Note: the PDK is modified. The flow below ran on ASAP7 with modified .lib files, in which the cells' delays, pin capacitances and power were randomly rescaled. The results are therefore not those of the original ASAP7. The other PDK files (.lef, .gds, wire RC) are unchanged.

### config.mk
export PLATFORM = asap7
export DESIGN_NAME = operand_fetch
export DESIGN_NICKNAME = d
export VERILOG_FILES = /design/src/rtl/feather_pkg.sv /design/src/rtl/scoreboard.sv /design/src/rtl/operand_fetch.sv
export SDC_FILE = /design/constraint.sdc
export NUM_CORES = 1
export LEC_CHECK = 0
export BUFFER_PORTS_ARGS = -buffer_cell BUFx4_ASAP7_75t_R
export CAP_MARGIN = 20
export CORE_ASPECT_RATIO = 1.1
export CORE_MARGIN = 2
export CORE_UTILIZATION = 40
export CORNER = TC
export CTS_CLUSTER_DIAMETER = 5
export CTS_CLUSTER_SIZE = 10
export DETAILED_ROUTE_END_ITERATION = 7
export PLACE_DENSITY = 0.76
export SETUP_SLACK_MARGIN = 40.0
export SLEW_MARGIN = 10
export SYNTH_ARGS = -nofsm -noshare
export SYNTH_HDL_FRONTEND = slang
export SYNTH_SLANG_ARGS = --single-unit
export TC_NLDM_LIB_FILES = /design/modified/asap7sc7p5t_AO_RVT_TT_nldm_211120.lib /design/modified/asap7sc7p5t_INVBUF_RVT_TT_nldm_220122.lib /design/modified/asap7sc7p5t_OA_RVT_TT_nldm_211120.lib /design/modified/asap7sc7p5t_SIMPLE_RVT_TT_nldm_211120.lib /design/modified/asap7sc7p5t_SEQ_RVT_TT_nldm_220123.lib
export TNS_END_PERCENT = 20
### constraint.sdc
# times in ps, capacitances in fF
create_clock -name clk -period 505 [get_ports clk]
set_input_delay 101 -clock clk [delete_from_list [all_inputs] [get_ports clk]]
set_output_delay 101 -clock clk [all_outputs]
set_load 2 [all_outputs]
### src/rtl/feather_pkg.sv
// Shared types for the feather pipeline: register indices and the issue
// bundle handed from operand fetch to execute.
package feather_pkg;
  localparam int REG_ADDR_W = 4;
  localparam int NUM_REGS   = 16;
  localparam int DATA_W     = 32;
  localparam int OP_W       = 8;

  typedef logic [REG_ADDR_W-1:0] reg_addr_t;

  typedef struct packed {
    logic [OP_W-1:0]   op;
    reg_addr_t         rd;
    logic              rd_we;
    logic [DATA_W-1:0] a;
    logic [DATA_W-1:0] b;
  } issue_t;

  function automatic logic idx_hit(input logic en, input reg_addr_t x, input reg_addr_t y);
    return en && (x == y);
  endfunction
endpackage

### src/rtl/scoreboard.sv
// Busy vector of in-flight destination registers. Set beats clear; the
// pending lookup already discounts a same-cycle writeback.
module scoreboard
  import feather_pkg::*;
(
  input  logic                clk,
  input  logic                rst_n,
  input  logic                set_en_i,
  input  reg_addr_t           set_idx_i,
  input  logic                wb_en_i,
  input  reg_addr_t           wb_idx_i,
  input  logic                fl_en_i,
  input  reg_addr_t           fl_idx_i,
  input  reg_addr_t           q0_idx_i,
  input  reg_addr_t           q1_idx_i,
  input  reg_addr_t           q2_idx_i,
  output logic                q0_pend_o,
  output logic                q1_pend_o,
  output logic                q2_pend_o,
  output logic [NUM_REGS-1:0] busy_o
);

  logic [NUM_REGS-1:0] r_busy;
  logic [NUM_REGS-1:0] w_busy_next;

  genvar gi;
  generate
    for (gi = 0; gi < NUM_REGS; gi++) begin : g_bit
      always_comb begin
        w_busy_next[gi] = r_busy[gi];
        if (idx_hit(set_en_i, set_idx_i, reg_addr_t'(gi))) begin
          w_busy_next[gi] = 1'b1;
        end else if (idx_hit(wb_en_i, wb_idx_i, reg_addr_t'(gi)) ||
                     idx_hit(fl_en_i, fl_idx_i, reg_addr_t'(gi))) begin
          w_busy_next[gi] = 1'b0;
        end
      end
    end
  endgenerate

  always_ff @(posedge clk) begin
    if (!rst_n) begin
      r_busy <= '0;
    end else begin
      r_busy <= w_busy_next;
    end
  end

  assign q0_pend_o = r_busy[q0_idx_i] && !idx_hit(wb_en_i, wb_idx_i, q0_idx_i);
  assign q1_pend_o = r_busy[q1_idx_i] && !idx_hit(wb_en_i, wb_idx_i, q1_idx_i);
  assign q2_pend_o = r_busy[q2_idx_i] && !idx_hit(wb_en_i, wb_idx_i, q2_idx_i);
  assign busy_o    = r_busy;

endmodule

### src/rtl/operand_fetch.sv
// Issue stage: reads operands with writeback bypass, stalls on RAW/WAW
// hazards against the scoreboard and registers the bundle for execute.
module operand_fetch
  import feather_pkg::*;
#(
  parameter int N   = DATA_W,
  parameter int OPW = OP_W
) (
  input  logic           clk,
  input  logic           rst_n,
  input  logic           in_valid_i,
  output logic           in_ready_o,
  input  logic [OPW-1:0] in_op_i,
  input  logic [3:0]     in_rs1_i,
  input  logic [3:0]     in_rs2_i,
  input  logic           in_rs1_use_i,
  input  logic           in_rs2_use_i,
  input  logic [3:0]     in_rd_i,
  input  logic           in_rd_we_i,
  output logic [3:0]     rf_addr1_o,
  output logic [3:0]     rf_addr2_o,
  input  logic [N-1:0]   rf_data1_i,
  input  logic [N-1:0]   rf_data2_i,
  input  logic           wb_valid_i,
  input  logic [3:0]     wb_rd_i,
  input  logic [N-1:0]   wb_data_i,
  input  logic           flush_i,
  output logic           out_valid_o,
  input  logic           out_ready_i,
  output logic [OPW-1:0] out_op_o,
  output logic [3:0]     out_rd_o,
  output logic           out_rd_we_o,
  output logic [N-1:0]   out_a_o,
  output logic [N-1:0]   out_b_o,
  output logic [15:0]    busy_o
);

  issue_t      r_out;
  logic        r_valid;
  logic [N-1:0] w_op_a;
  logic [N-1:0] w_op_b;
  logic        w_pend1;
  logic        w_pend2;
  logic        w_pend_rd;
  logic        w_hazard;
  logic        w_accept;
  logic        w_fl_clr;

  assign rf_addr1_o = in_rs1_i;
  assign rf_addr2_o = in_rs2_i;

  // reg_file commits at the edge, so a same-cycle writeback must be forwarded
  assign w_op_a = idx_hit(wb_valid_i, wb_rd_i, in_rs1_i) ? wb_data_i : rf_data1_i;
  assign w_op_b = idx_hit(wb_valid_i, wb_rd_i, in_rs2_i) ? wb_data_i : rf_data2_i;

  assign w_hazard   = (in_rs1_use_i && w_pend1) || (in_rs2_use_i && w_pend2) ||
                      (in_rd_we_i && w_pend_rd);
  assign in_ready_o = !flush_i && !w_hazard && (!r_valid || out_ready_i);
  assign w_accept   = in_valid_i && in_ready_o;
  assign w_fl_clr   = flush_i && r_valid && r_out.rd_we;

  scoreboard u_scoreboard (
    .clk       (clk),
    .rst_n     (rst_n),
    .set_en_i  (w_accept && in_rd_we_i),
    .set_idx_i (in_rd_i),
    .wb_en_i   (wb_valid_i),
    .wb_idx_i  (wb_rd_i),
    .fl_en_i   (w_fl_clr),
    .fl_idx_i  (r_out.rd),
    .q0_idx_i  (in_rs1_i),
    .q1_idx_i  (in_rs2_i),
    .q2_idx_i  (in_rd_i),
    .q0_pend_o (w_pend1),
    .q1_pend_o (w_pend2),
    .q2_pend_o (w_pend_rd),
    .busy_o    (busy_o)
  );

  always_ff @(posedge clk) begin
    if (!rst_n) begin
      r_valid <= 1'b0;
      r_out   <= '0;
    end else if (flush_i) begin
      r_valid <= 1'b0;
    end else if (w_accept) begin
      r_valid     <= 1'b1;
      r_out.op    <= in_op_i;
      r_out.rd    <= in_rd_i;
      r_out.rd_we <= in_rd_we_i;
      r_out.a     <= w_op_a;
      r_out.b     <= w_op_b;
    end else if (out_ready_i) begin
      r_valid <= 1'b0;
    end
  end

  assign out_valid_o = r_valid;
  assign out_op_o    = r_out.op;
  assign out_rd_o    = r_out.rd;
  assign out_rd_we_o = r_out.rd_we;
  assign out_a_o     = r_out.a;
  assign out_b_o     = r_out.b;

endmodule

### asap7_excerpts/config.mk
# Some lines of asap7/config.mk
# A value set with ?= is a default, which the design's own settings replace.
export DONT_USE_CELLS          = *x1p*_ASAP7* *xp*_ASAP7*
export DONT_USE_CELLS          += SDF* ICG*
export PLACE_DENSITY ?= 0.60
export MIN_ROUTING_LAYER       ?= M2
export MIN_CLK_ROUTING_LAYER   ?= M4
export MAX_ROUTING_LAYER       ?= M7
### asap7_excerpts/tech.lef
# Some lines of asap7/lef/asap7_tech_1x_201209.lef
LAYER M2
  TYPE ROUTING ;
  DIRECTION HORIZONTAL ;
  WIDTH 0.018 ;
  PITCH 0.045 0.036 ;
END M2
LAYER M3
  TYPE ROUTING ;
  DIRECTION VERTICAL ;
  PITCH 0.036 ;
  WIDTH 0.018 ;
END M3
LAYER M4
  TYPE ROUTING ;
  DIRECTION HORIZONTAL ;
  PITCH 0.048 ;
  WIDTH 0.024 ;
END M4
LAYER M5
  TYPE ROUTING ;
  DIRECTION VERTICAL ;
  PITCH 0.048 ;
  WIDTH 0.024 ;
END M5
LAYER M6
  TYPE ROUTING ;
  DIRECTION HORIZONTAL ;
  PITCH 0.064 ;
  WIDTH 0.032 ;
END M6
LAYER M7
  TYPE ROUTING ;
  DIRECTION VERTICAL ;
  PITCH 0.064 ;
  WIDTH 0.032 ;
  TYPE ROUTING ;
  DIRECTION VERTICAL ;
END M7
# Some lines of asap7/lef/asap7sc7p5t_28_R_1x_220121a.lef
SITE asap7sc7p5t
  CLASS CORE ;
  SIZE 0.054 BY 0.270 ;
END asap7sc7p5t
### asap7_excerpts/setRC.tcl
# Some lines of asap7/setRC.tcl
# kohm/um and fF/um, for estimates until the routed wires are extracted.
set_layer_rc -layer M2 -resistance 4.62311E-02 -capacitance 1.84542E-01
set_layer_rc -layer M3 -resistance 3.63251E-02 -capacitance 1.53955E-01
set_layer_rc -layer M4 -resistance 2.03083E-02 -capacitance 1.89434E-01
set_layer_rc -layer M5 -resistance 1.93005E-02 -capacitance 1.71593E-01
set_layer_rc -layer M6 -resistance 1.18619E-02 -capacitance 1.76146E-01
set_layer_rc -layer M7 -resistance 1.25311E-02 -capacitance 1.47030E-01
set_wire_rc -signal -resistance 3.23151E-02 -capacitance 1.73323E-01
set_wire_rc -clock -resistance 5.13971E-02 -capacitance 1.44549E-01
### asap7_excerpts/modified/cells.lib
/* modified .lib: these are not the original PDK's values */
/* An excerpt, not the whole library; the values are the modified ones that the flow read. Cells:
   for some kinds of gate, the type with the most total area after synthesis (run 1). Some cells of
   the worst setup path after synthesis (run 1) are included. Some of that path's arcs have their
   delay table, with only the index points near the path's slews and loads. Of an arc's conditions,
   only those that set its delay on the path are kept. Further tables are examples, with their first
   few index points only. All files have the units and conditions of the first. Other cells,
   attributes and tables are omitted. */
/* /design/modified/asap7sc7p5t_AO_RVT_TT_nldm_211120.lib (modified) */
library (asap7sc7p5t_AO_RVT_TT_nldm_211120) {
  delay_model : table_lookup;
  capacitive_load_unit (1,ff);
  leakage_power_unit : "1pW";
  time_unit : "1ps";
  voltage_unit : "1V";
  input_threshold_pct_fall : 50;
  input_threshold_pct_rise : 50;
  nom_voltage : 0.7;
  output_threshold_pct_fall : 50;
  output_threshold_pct_rise : 50;
  slew_lower_threshold_pct_fall : 10;
  slew_lower_threshold_pct_rise : 10;
  slew_upper_threshold_pct_fall : 90;
  slew_upper_threshold_pct_rise : 90;
  lu_table_template (delay_template_7x7_x1) {
    variable_1 : input_net_transition;
    variable_2 : total_output_net_capacitance;
  }
  power_lut_template (power_template_7x7_x1) {
    variable_1 : input_transition_time;
    variable_2 : total_output_net_capacitance;
  }
  cell (AOI211x1_ASAP7_75t_R) {
    area : 0.17496;
    leakage_power () {
      value : 228.267;
    }
    pin (Y) {
      direction : output;
      function : "(!A1 * !B * !C) + (!A2 * !B * !C)";
      max_capacitance : 46.08;
      timing () {
        related_pin : "A1";
        timing_sense : negative_unate;
        timing_type : combinational;
        cell_rise (delay_template_7x7_x1) {
          index_1 ("5, 10");
          index_2 ("0.72, 1.44");
          values ( \
            "9.29957, 12.237", \
            "10.2117, 13.157" \
          );
        }
      }
      internal_power () {
        related_pin : "C";
        when : "(!A1 * !A2 * !B)";
        rise_power (power_template_7x7_x1) {
          index_1 ("5, 10, 20");
          index_2 ("0.72, 1.44, 2.88");
          values ( \
            "0.198937, 0.201548, 0.203831", \
            "0.194072, 0.196591, 0.200397", \
            "0.190045, 0.192762, 0.194202" \
          );
        }
      }
    }
    pin (A1) {
      direction : input;
      capacitance : 0.714576;
    }
    pin (A2) {
      direction : input;
      capacitance : 0.7874;
    }
    pin (B) {
      direction : input;
      capacitance : 0.766185;
    }
    pin (C) {
      direction : input;
      capacitance : 0.838845;
    }
  }
}
/* /design/modified/asap7sc7p5t_INVBUF_RVT_TT_nldm_220122.lib (modified) */
library (asap7sc7p5t_INVBUF_RVT_TT_nldm_211120) {
  lu_table_template (delay_template_7x7_x1) {
    variable_1 : input_net_transition;
    variable_2 : total_output_net_capacitance;
  }
  cell (BUFx2_ASAP7_75t_R) {
    area : 0.0729;
    leakage_power () {
      value : 225.103;
    }
    pin (Y) {
      direction : output;
      function : "A";
      max_capacitance : 92.16;
    }
    pin (A) {
      direction : input;
      capacitance : 0.368653;
    }
  }
  cell (BUFx6f_ASAP7_75t_R) {
    area : 0.1458;
    pin (Y) {
      direction : output;
      function : "A";
      max_capacitance : 184.32;
      timing () {
        related_pin : "A";
        timing_sense : positive_unate;
        timing_type : combinational;
        cell_rise (delay_template_7x7_x1) {
          index_1 ("10, 20, 40");
          index_2 ("2.88, 5.76");
          values ( \
            "19.5397, 22.4153", \
            "23.4733, 26.3373", \
            "29.4053, 32.3569" \
          );
        }
      }
    }
    pin (A) {
      direction : input;
      capacitance : 0.82998;
    }
  }
  cell (INVx1_ASAP7_75t_R) {
    area : 0.04374;
    leakage_power () {
      value : 69.0644;
    }
    pin (Y) {
      direction : output;
      function : "!A";
      max_capacitance : 46.08;
      timing () {
        related_pin : "A";
        timing_sense : negative_unate;
        timing_type : combinational;
        cell_rise (delay_template_7x7_x1) {
          index_1 ("5, 10");
          index_2 ("0.72, 1.44, 2.88");
          values ( \
            "9.18651, 13.0889, 20.7154", \
            "11.5701, 15.4491, 23.0262" \
          );
        }
      }
    }
    pin (A) {
      direction : input;
      capacitance : 0.440149;
    }
  }
}
/* /design/modified/asap7sc7p5t_OA_RVT_TT_nldm_211120.lib (modified) */
library (asap7sc7p5t_OA_RVT_TT_nldm_211120) {
  lu_table_template (delay_template_7x7_x1) {
    variable_1 : input_net_transition;
    variable_2 : total_output_net_capacitance;
  }
  power_lut_template (power_template_7x7_x1) {
    variable_1 : input_transition_time;
    variable_2 : total_output_net_capacitance;
  }
  cell (OA211x2_ASAP7_75t_R) {
    area : 0.11664;
    pin (Y) {
      direction : output;
      function : "(A1 * B * C) + (A2 * B * C)";
      max_capacitance : 92.16;
      timing () {
        related_pin : "C";
        timing_sense : positive_unate;
        timing_type : combinational;
        when : "(A1 * A2 * B)";
        cell_fall (delay_template_7x7_x1) {
          index_1 ("10, 20");
          index_2 ("1.44, 2.88");
          values ( \
            "40.5803, 44.8627", \
            "44.2092, 48.487" \
          );
        }
      }
    }
    pin (A1) {
      direction : input;
      capacitance : 0.327022;
    }
    pin (A2) {
      direction : input;
      capacitance : 0.346328;
    }
    pin (B) {
      direction : input;
      capacitance : 0.263854;
    }
    pin (C) {
      direction : input;
      capacitance : 0.270984;
    }
  }
  cell (OA31x2_ASAP7_75t_R) {
    area : 0.2187;
    leakage_power () {
      value : 382.244;
    }
    pin (Y) {
      direction : output;
      function : "(A1 * B1) + (A2 * B1) + (A3 * B1)";
      max_capacitance : 92.16;
      internal_power () {
        related_pin : "B1";
        when : "(!A1 * !A2 * A3)";
        rise_power (power_template_7x7_x1) {
          index_1 ("5, 10, 20");
          index_2 ("1.44, 2.88, 5.76");
          values ( \
            "0.154733, 0.160511, 0.167808", \
            "0.152565, 0.158495, 0.165741", \
            "0.148621, 0.153519, 0.160058" \
          );
        }
      }
    }
    pin (A1) {
      direction : input;
      capacitance : 0.590777;
    }
    pin (A2) {
      direction : input;
      capacitance : 0.593832;
    }
    pin (A3) {
      direction : input;
      capacitance : 0.712639;
    }
    pin (B1) {
      direction : input;
      capacitance : 0.336206;
    }
  }
}
/* /design/modified/asap7sc7p5t_SIMPLE_RVT_TT_nldm_211120.lib (modified) */
library (asap7sc7p5t_SIMPLE_RVT_TT_nldm_211120) {
  lu_table_template (delay_template_7x7_x1) {
    variable_1 : input_net_transition;
    variable_2 : total_output_net_capacitance;
  }
  cell (AND2x2_ASAP7_75t_R) {
    area : 0.08748;
    leakage_power () {
      value : 413.409;
    }
    pin (Y) {
      direction : output;
      function : "(A * B)";
      max_capacitance : 92.16;
    }
    pin (A) {
      direction : input;
      capacitance : 0.333495;
    }
    pin (B) {
      direction : input;
      capacitance : 0.363162;
    }
  }
  cell (AND5x2_ASAP7_75t_R) {
    area : 0.2916;
    pin (Y) {
      direction : output;
      function : "(A * B * C * D * E)";
      max_capacitance : 368.64;
      timing () {
        related_pin : "E";
        timing_sense : positive_unate;
        timing_type : combinational;
        cell_rise (delay_template_7x7_x1) {
          index_1 ("10, 20, 40");
          index_2 ("5.76, 11.52");
          values ( \
            "63.0132, 79.2878", \
            "65.3589, 81.6347", \
            "69.1085, 85.3745" \
          );
        }
      }
    }
    pin (A) {
      direction : input;
      capacitance : 0.688216;
    }
    pin (B) {
      direction : input;
      capacitance : 0.65479;
    }
    pin (C) {
      direction : input;
      capacitance : 0.674694;
    }
    pin (D) {
      direction : input;
      capacitance : 0.653856;
    }
    pin (E) {
      direction : input;
      capacitance : 0.645104;
    }
  }
  cell (NAND2x1_ASAP7_75t_R) {
    area : 0.08748;
    leakage_power () {
      value : 154.188;
    }
    pin (Y) {
      direction : output;
      function : "(!A) + (!B)";
      max_capacitance : 46.08;
      timing () {
        related_pin : "A";
        timing_sense : negative_unate;
        timing_type : combinational;
        cell_rise (delay_template_7x7_x1) {
          index_1 ("5, 10, 20");
          index_2 ("0.72, 1.44");
          values ( \
            "7.47151, 9.60574", \
            "8.7066, 10.9109", \
            "11.3405, 13.5032" \
          );
        }
      }
    }
    pin (A) {
      direction : input;
      capacitance : 0.802048;
    }
    pin (B) {
      direction : input;
      capacitance : 0.802168;
    }
  }
  cell (NOR2x1_ASAP7_75t_R) {
    area : 0.08748;
    leakage_power () {
      value : 150.175;
    }
    pin (Y) {
      direction : output;
      function : "(!A * !B)";
      max_capacitance : 46.08;
      timing () {
        related_pin : "B";
        timing_sense : negative_unate;
        timing_type : combinational;
        cell_fall (delay_template_7x7_x1) {
          index_1 ("10, 20");
          index_2 ("0.72, 1.44");
          values ( \
            "9.69515, 12.3496", \
            "12.4998, 15.8725" \
          );
        }
      }
    }
    pin (A) {
      direction : input;
      capacitance : 0.730993;
    }
    pin (B) {
      direction : input;
      capacitance : 0.742541;
    }
  }
  cell (OR3x1_ASAP7_75t_R) {
    area : 0.08748;
    leakage_power () {
      value : 133.362;
    }
    pin (Y) {
      direction : output;
      function : "(A) + (B) + (C)";
      max_capacitance : 46.08;
    }
    pin (A) {
      direction : input;
      capacitance : 0.520528;
    }
    pin (B) {
      direction : input;
      capacitance : 0.486695;
    }
    pin (C) {
      direction : input;
      capacitance : 0.486946;
    }
  }
  cell (OR4x1_ASAP7_75t_R) {
    area : 0.10206;
    pin (Y) {
      direction : output;
      function : "(A) + (B) + (C) + (D)";
      max_capacitance : 46.08;
      timing () {
        related_pin : "D";
        timing_sense : positive_unate;
        timing_type : combinational;
        cell_rise (delay_template_7x7_x1) {
          index_1 ("5, 10, 20");
          index_2 ("0.72, 1.44");
          values ( \
            "12.593, 15.2838", \
            "14.0822, 16.7665", \
            "16.8392, 19.5061" \
          );
        }
      }
    }
    pin (A) {
      direction : input;
      capacitance : 0.524634;
    }
    pin (B) {
      direction : input;
      capacitance : 0.485632;
    }
    pin (C) {
      direction : input;
      capacitance : 0.482044;
    }
    pin (D) {
      direction : input;
      capacitance : 0.499164;
    }
  }
  cell (XOR2x2_ASAP7_75t_R) {
    area : 0.16038;
    leakage_power () {
      value : 543.2;
    }
    pin (Y) {
      direction : output;
      function : "(A * !B) + (!A * B)";
      max_capacitance : 92.16;
      timing () {
        related_pin : "A";
        timing_sense : negative_unate;
        timing_type : combinational;
        when : "B";
        cell_rise (delay_template_7x7_x1) {
          index_1 ("10, 20, 40");
          index_2 ("1.44, 2.88");
          values ( \
            "24.3346, 27.0742", \
            "26.679, 29.3892", \
            "30.4096, 33.1469" \
          );
        }
      }
    }
    pin (A) {
      direction : input;
      capacitance : 0.635378;
    }
    pin (B) {
      direction : input;
      capacitance : 0.670701;
    }
  }
}
/* /design/modified/asap7sc7p5t_SEQ_RVT_TT_nldm_220123.lib (modified) */
library (asap7sc7p5t_SEQ_RVT_TT_nldm_220123) {
  lu_table_template (delay_template_7x7) {
    variable_1 : input_net_transition;
    variable_2 : total_output_net_capacitance;
  }
  power_lut_template (passive_power_template_7x1) {
    variable_1 : input_transition_time;
  }
  cell (DFFHQNx1_ASAP7_75t_R) {
    area : 0.2916;
    leakage_power () {
      value : 466.366;
    }
    pin (QN) {
      direction : output;
      function : "IQN";
      max_capacitance : 46.08;
      timing () {
        related_pin : "CLK";
        timing_sense : non_unate;
        timing_type : rising_edge;
        cell_rise (delay_template_7x7) {
          index_1 ("5, 10, 20");
          index_2 ("0.72, 1.44, 2.88");
          values ( \
            "31.8822, 35.1958, 40.5925", \
            "33.0557, 36.373, 41.7709", \
            "35.2713, 38.5896, 43.9869" \
          );
        }
      }
    }
    pin (CLK) {
      direction : input;
      capacitance : 0.422515;
      internal_power () {
        when : "(!D * !QN)";
        fall_power (passive_power_template_7x1) {
          index_1 ("5, 10, 20");
          values ( \
            "0.522192, 0.519069, 0.5137" \
          );
        }
      }
    }
    pin (D) {
      direction : input;
      capacitance : 0.497352;
    }
    ff (IQN,IQNN) {
      clocked_on : "CLK";
      next_state : "!D";
    }
  }
}
The following results are with the modified .lib, not the original.
# Use of the excerpt's cells after synthesis (run 1)
# synth_cells_by_type
lib_cell	count	area_um2
DFFHQNx1	94	27.410
OA31x2	69	15.090
AOI211x1	68	11.897
AND2x2	79	6.911
INVx1	115	5.030
OA211x2	39	4.549
BUFx2	60	4.374
NAND2x1	46	4.024
BUFx6f	15	2.187
OR3x1	14	1.225
XOR2x2	6	0.962
OR4x1	8	0.816
AND5x2	2	0.583
NOR2x1	5	0.437
types not in the excerpt (22)	161	18.079
all cells	781	103.576

# Slew, load and delay along the worst setup path after synthesis (run 1)
# Ideal clock, no wire load.
# synth_launch
path_type	input to output
input_arrival_ps	101.0
# synth_arcs
lib_cell	pins	edge_in_out	in_slew_ps	load_fF	arc_delay_ps	out_arrival_ps
BUFx6f	A->Y	fall->fall	0.0	4.66	18.3	119.3
XOR2x2	A->Y	fall->rise	11.9	0.49	23.0	142.3
OR4x1	D->Y	rise->rise	6.3	1.20	14.8	157.1
OR2x2	B->Y	rise->rise	12.1	0.69	15.7	172.8
BUFx4f	A->Y	rise->rise	7.3	3.43	21.3	194.1
AND5x2	E->Y	rise->rise	14.0	4.60	60.7	254.7
BUFx6f	A->Y	rise->rise	37.3	5.64	31.4	286.2
NOR2x1	B->Y	rise->fall	16.0	0.27	9.4	295.6
OA211x2	C->Y	fall->fall	11.4	0.37	37.9	333.5
BUFx2	A->Y	fall->fall	12.5	2.00	26.5	360.0
# synth_capture
arrival_time_ps	360.0
t_required_ps	404.0
path_slack_ps	44.0

The following results are with the modified .lib, not the original.
==> metrics.txt, run 1 <==
run status=complete, no violations; pre-CTS worst setup slack=36.67 ps; GR Util All Layers=8.321%; Die Ht=20.88 µm; clock sink count=94; number of maximum-capacitance violations=0; remaining max-slew budget at the tightest pin=41.13%; aggregate negative setup slack=0 ps; number of clock buffers inserted by TritonCTS=9; Worst Setup EP=in_ready_o; area inside the core boundary=251.7 µm²; start point of the critical path=in_rd_i[1]; fraction of the mapped netlist area in adder cells=0%; pin count of the biggest net entering global routing=79; final antenna diode count=0; RSZ-0062 raised after global routing=no; HPWL Detailed=2.241 mm; placer congestion estimate=0.5565; total power draw=0.5087 mW; top cells by area in the synthesized netlist=DFFHQNx1, OA31x2, AOI211x1; Max VDD drop=1330 µV; DR WL/cell=2.694 µm; total number of vias=7,909; synthesized-area fraction occupied by ao, oa, aoi and oai cells=42.17%; post-synthesis sequential element count=94; worst-case hold slack=50.28 ps; number of fill cells=1,246; largest family of logic cells by synthesized area=compound AO/OA/AOI/OAI gates; Worst R2R Path Depth=8; number of hold violations in the final report=0; share of the synthesized area in the top cell type=26.46%; number of setup violations in the final report=0; clock tree skew after final layout=6.777 ps; CTS Buffer Depth=2; flop2flop setup slack=128 ps; leakage power=226.4 nW; number of buffers inserted by hold repair at cts=0; maximum level of the CTS H-tree=3; Post-Syn Area per Cell=0.1326 µm²; clock tree from TritonCTS=built; synthesized-area fraction occupied by and/or/nand/nor cells=16.93%; Root Buffer Master=BUFx4; share of async-settable or async-resettable flops after synthesis=0%; # port buffers=231; worst-skew pair later-pin latency=76 ps; Post-Syn Nets=910; kind of start point of the critical path=primary input; Final WS setup=47.99 ps; class of the tightest hold or removal check=reg -> reg; final net count=1,073; antenna viol nets, final=0; relative area change from synthesis to final layout=21.62%; starting density of the core=41.15%; clk slew on worst S/H paths=36 ps; Main synth FF type=DFFHQNx1; xor/xnor cell area share of the yosys netlist=1.267%; total wire length after detailed routing=2.885 mm; number of warnings issued by yosys=1; pwr dens=4038 nW/µm²; remaining design rule violation count=0; Data required, critical path=404 ps; measured slew at the worst slew-check pin=188.4 ps; Iter 0 DRT Violations=150; drt first pass iters=3; critical register-to-register path startpoint=u_scoreboard.busy_o[10]$_SDFFE_PN0P_; via count of the first global-routing pass=7,425; arrival time reported for the critical path endpoint=356 ps; share of the yosys chip area belonging to registers=26.46%; Horiz. Die Dim=19.34 µm; final period utilization=90.50%; Period minus WS final=457.0 ps; synth unique cells=36; element type at the critical path end=output pin; cells resized by post-CTS repair=0; number of placement rows=61; fmax=2188 MHz; worst-path maximum fanout=23; number of instances in the synthesized netlist=781; Setup Fix Bufs, Post-CTS=0; first-pass GRT wire length=4.252 mm; end of the worst register-to-register path=out_a_o[15]$_SDFFE_PN0P_; cell accounting for the most synthesized area=DFFHQNx1; Boundary Pins=232; via-per-instance ratio=7.385; die area=403.8 µm²; kind of critical path=in -> out; layout cell share with drive strength beyond 1=49.74%; number of max-slew violations in the final report=0; area of the mapped netlist=103.6 µm²; sum of overflow across all layers after global routing=0
-- through the flow --
step                      util (%)  cell area [µm²]  instances
final                        50.05            126.0       1071
after global placement       49.34            124.2       1055
after global routing         50.05            126.0       1071
after CTS                    50.05            126.0       1071
after floorplan                  -            103.6        781
after detailed placement     49.34            124.2       1055
-- where the power goes --
group | leakage, nW | switching, mW | internal, mW | total [mW]
registers | 42.4 | 0.00620 | 0.218 | 0.224
logic | 181 | 0.0800 | 0.0923 | 0.172
clock network | 2.95 | 0.0737 | 0.0385 | 0.112
-- cell type report --
type | instances | area (µm²) | area share [%]
flip-flops and latches | 94 | 27.41 | 21.76
well taps | 122 | 3.558 | 2.824
inverters | 120 | 5.351 | 4.248
clock inverters | 7 | 0.8748 | 0.6944
clock buffers | 9 | 0.9185 | 0.7292
repair buffers | 243 | 25.33 | 20.10
multi-input cells | 476 | 62.53 | 49.64
-- how the worst min path moves through the flow --
stage / startpoint / endpoint / slack [ps] / cells after the start
6_report: out_b_o[14]$_SDFFE_PN0P_ / out_b_o[14]$_SDFFE_PN0P_ / 50 / 2
3_3_place_gp: out_b_o[21]$_SDFFE_PN0P_ / out_b_o[21]$_SDFFE_PN0P_ / 51 / 2
4_1_cts: out_b_o[20]$_SDFFE_PN0P_ / out_b_o[20]$_SDFFE_PN0P_ / 51 / 2
3_5_place_dp: out_b_o[20]$_SDFFE_PN0P_ / out_b_o[20]$_SDFFE_PN0P_ / 51 / 2
2_1_floorplan: out_a_o[0]$_SDFFE_PN0P_ / out_a_o[0]$_SDFFE_PN0P_ / 50 / 2
5_1_grt: rf_data2_i[16] / out_b_o[16]$_SDFFE_PN0P_ / 49 / 3
-- state kept, by name, summed over array words and instances, names as in the netlist --
name                 count
out_a_o                 32
out_b_o                 32
out_op_o                 8
out_rd_o                 4
out_rd_we_o              1
out_valid_o              1
u_scoreboard.busy_o     16
-- logic make-up after synthesis --
kind of cell	Yosys count
buffers and inverters	211
AND/OR/NAND/NOR	187
flip-flops	94
AO/OA/AOI/OAI	281
XOR/XNOR	8
-- Yosys cell counts, types with 3 or more instances --
master,instances
BUFx2,60
BUFx6f,15
INVx2,5
OR5x1,9
AND3x1,10
AOI211x1,68
OR4x1,8
OR3x1,14
OAI21x1,8
AND2x2,79
NOR2x1,5
OA33x2,3
OA211x2,39
OR2x2,4
DFFHQNx1,94
NAND2x1,46
OA31x2,69
AND4x1,8
BUFx4f,6
INVx1,115
AOI21x1,72
BUFx3,9
XOR2x2,6
AO21x1,14
-- layout by cell type, fill, tap and decap left out, types with 3 or more instances in the layout --
cell type	count
AND2x2	79
AND3x1	10
AND4x1	8
AO21x1	14
AOI211x1	68
AOI21x1	72
BUFx4	240
BUFx6f	12
DFFHQNx1	94
INVx1	114
INVx2	6
NAND2x1	46
NOR2x1	5
OA211x2	39
OA31x2	69
OA33x2	3
OAI21x1	8
OR2x2	4
OR3x1	14
OR4x1	8
OR5x1	9
XOR2x2	6
-- per-layer routing --
metal	global-route usage [%]	routed length (µm)	share of wire (%)
M6	0	0	0
M2	18.65	1078	37
M4	4.256	400	14
M3	14.90	1226	42
M5	3.211	179	6.2
M7	0	0	0
-- worst max-delay path: stages --
cell and delay [ps]:
BUFx4 43, XOR2x2 29, OR5x1 16, AND2x2 23
AND5x2 52, NOR2x1 15, OA211x2 41, BUFx4 34
Power figures use the tool's default switching activity.
==> inputs of run 2 (changes only) <==
CORE_UTILIZATION = 54   (was 40)
PLACE_DENSITY = 0.94   (was 0.76)
The following results are with the modified .lib, not the original.
==> run 2 against run 1 <==
  * Final cell count shrank 1.5%
  * Register-to-register slack lost 40 ps
  * Non-clock buffer count is the same
  * Clock skew shrank 1.6 ps
  * First-iteration DRC count grew 58%
  * Core utilization grew 17 points
  * Largest power group unchanged
==> metrics.txt, run 2 (synthesis results as in run 1) <==
run status=complete, no violations; number of maximum-capacitance violations=0 (unchanged); Critical-path top delay cell=AND5x2; Non-Filler Instances=1,055 (-1.5%); fmax=2181 MHz (-0.31%); element type at the critical path end=output pin; worst-path maximum fanout=23 (unchanged); cell seen most often among critical-path stages=BUFx4; aggregate negative setup slack=0 ps (unchanged); GR Util All Layers=10.59% (+2.3 points); Die Ht=18.52 µm (-11%); Setup Fix Bufs, Post-CTS=0 (unchanged); layout cell share with drive strength beyond 1=49.74% (unchanged); Max VDD drop=1553 µV (+17%); placed cell count=1,039 (-1.5%); placer congestion estimate=0.5576 (+0.20%); Horiz. Die Dim=17.20 µm (-11%); clk slew on worst S/H paths=32 ps (-4 ps); clock tree from TritonCTS=built; cells resized by post-CTS repair=0 (unchanged); number of setup violations in the final report=0 (unchanged); max incr delay on CP=52 ps (about the same); total wire length after detailed routing=2.856 mm (-1.0%); number of clock buffers inserted by TritonCTS=9 (unchanged); final net count=1,073 (unchanged); kind of critical path=in -> out; clock sink count=94 (unchanged); worst path buffer plus inverter count=2 (unchanged); Root Buffer Master=BUFx4; Iter 0 DRT Violations=237 (+58%); maximum level of the CTS H-tree=3 (unchanged); placed cell area=123.7 µm² (-0.38%); routed length on M4=400 µm (unchanged); Boundary Pins=232 (unchanged); final standard cell area without fillers=125.5 µm² (-0.39%); remaining design rule violation count=0 (unchanged); class of the tightest hold or removal check=reg -> reg; number of placement rows=53 (-13%); final antenna diode count=0 (unchanged); worst-case hold slack=50.63 ps (+0.3526 ps); kind of start point of the critical path=primary input; M3 WL=1.320 mm (+7.7%); area inside the core boundary=187.8 µm² (-25%); arrival time reported for the critical path endpoint=357 ps (about the same); routed length on M2=938 µm (-13%); largest delay contributor family on the critical path=simple AND/OR/NAND/NOR gates; pwr dens=4065 nW/µm² (+0.66%); # port buffers=231 (unchanged); Period minus WS final=458.4 ps (+1.421 ps); number of max-slew violations in the final report=0 (unchanged); DR WL/cell=2.707 µm (+0.50%); worst-skew pair later-pin latency=76 ps (about the same); number of buffers inserted by hold repair at cts=0 (unchanged); via-per-instance ratio=7.665 (+3.8%); first-pass GRT wire length=4.284 mm (+0.75%); final period utilization=90.78% (+0.28 points); CTS Buffer Depth=2 (unchanged); pin count of the biggest net entering global routing=79 (unchanged); leakage power=226.1 nW (-0.15%); starting density of the core=55.16% (+14 points); clock tree skew after final layout=5.131 ps (-1.646 ps); total number of vias=8,087 (+2.3%); HPWL Detailed=2.246 mm (+0.22%); sum of overflow across all layers after global routing=0 (unchanged); drt first pass iters=4 (+1); number of fill cells=850 (-32%); number of hold violations in the final report=0 (unchanged); die area=318.7 µm² (-21%); via count of the first global-routing pass=7,467 (+0.57%); remaining max-slew budget at the tightest pin=36.52% (-4.6 points); RSZ-0062 raised after global routing=no; measured slew at the worst slew-check pin=203.1 ps (+14.72 ps); cell-by-cell listing of the critical path=BUFx4, XOR2x2, OR5x1, AND2x2, AND5x2, NOR2x1, OA211x2, BUFx4; Data required, critical path=404 ps (about the same); most frequent standard cell in the layout excluding fill and tap cells=BUFx4; antenna viol nets, final=0 (unchanged); relative area change from synthesis to final layout=21.14%; leading cell types in the layout, fill and taps excluded=BUFx4, INVx1, DFFHQNx1
-- run 2: final timing paths --
| check | from | end | slack, ps | cells after the start |
|---|---|---|---|---|
| worst max register to register | u_scoreboard.busy_o[10]$_SDFFE_PN0P_ | out_valid_o$_SDFFE_PP0P_ | 88 | 8 |
| worst min register to register | out_b_o[4]$_SDFFE_PN0P_ | out_b_o[4]$_SDFFE_PN0P_ | 51 | 2 |
| worst min-delay path | out_b_o[4]$_SDFFE_PN0P_ | out_b_o[4]$_SDFFE_PN0P_ | 51 | 2 |
| worst max-delay path | in_rd_i[1] | in_ready_o | 47 | 8 |
-- run 2: final cells by class --
type / count / area, µm² / share of cell area [%]
clock buffer: 10 / 1.006 / 0.8018
timing repair buffer: 243 / 25.33 / 20.18
clock inverter: 6 / 0.7582 / 0.6042
inverter: 120 / 5.351 / 4.264
sequential: 94 / 27.41 / 21.85
tap: 106 / 3.091 / 2.463
multi-input combinational: 476 / 62.53 / 49.84
-- run 2: metal layers --
layer | GRT usage, % | share of wire (%) | vias to the layer above
M1 | - | - | 3026
M2 | 21.98 | 33 | 4239
M3 | 20.36 | 46 | 673
M4 | 4.723 | 14 | 149
M5 | 4.837 | 6.9 | 0
M6 | 0 | 0 | 0
M7 | 0 | 0 | -
-- run 2: tightest hold or removal path: stages (launching register included) --
cell	delay (ps)
DFFHQNx1	37
OA31x2	21
AOI211x1	6
-- run 2: stage by stage --
step | power [mW] | utilization [%] | worst slack [ps]
4_1_cts | 0.5112 | 66.82 | 48.37
2_1_floorplan | 0.3479 | - | 43.99
3_5_place_dp | 0.4065 | 65.88 | 29.66
5_1_grt | 0.5252 | 66.82 | 42.33
6_report | 0.5100 | 66.82 | 46.57
3_3_place_gp | 0.4043 | 65.88 | 32.39
-- run 2: power by group --
group          total (mW)  leakage, nW  internal [mW]  switching, mW
clock network       0.112         2.80         0.0400         0.0725
registers           0.224         42.4          0.218        0.00611
logic               0.174          181         0.0928         0.0806
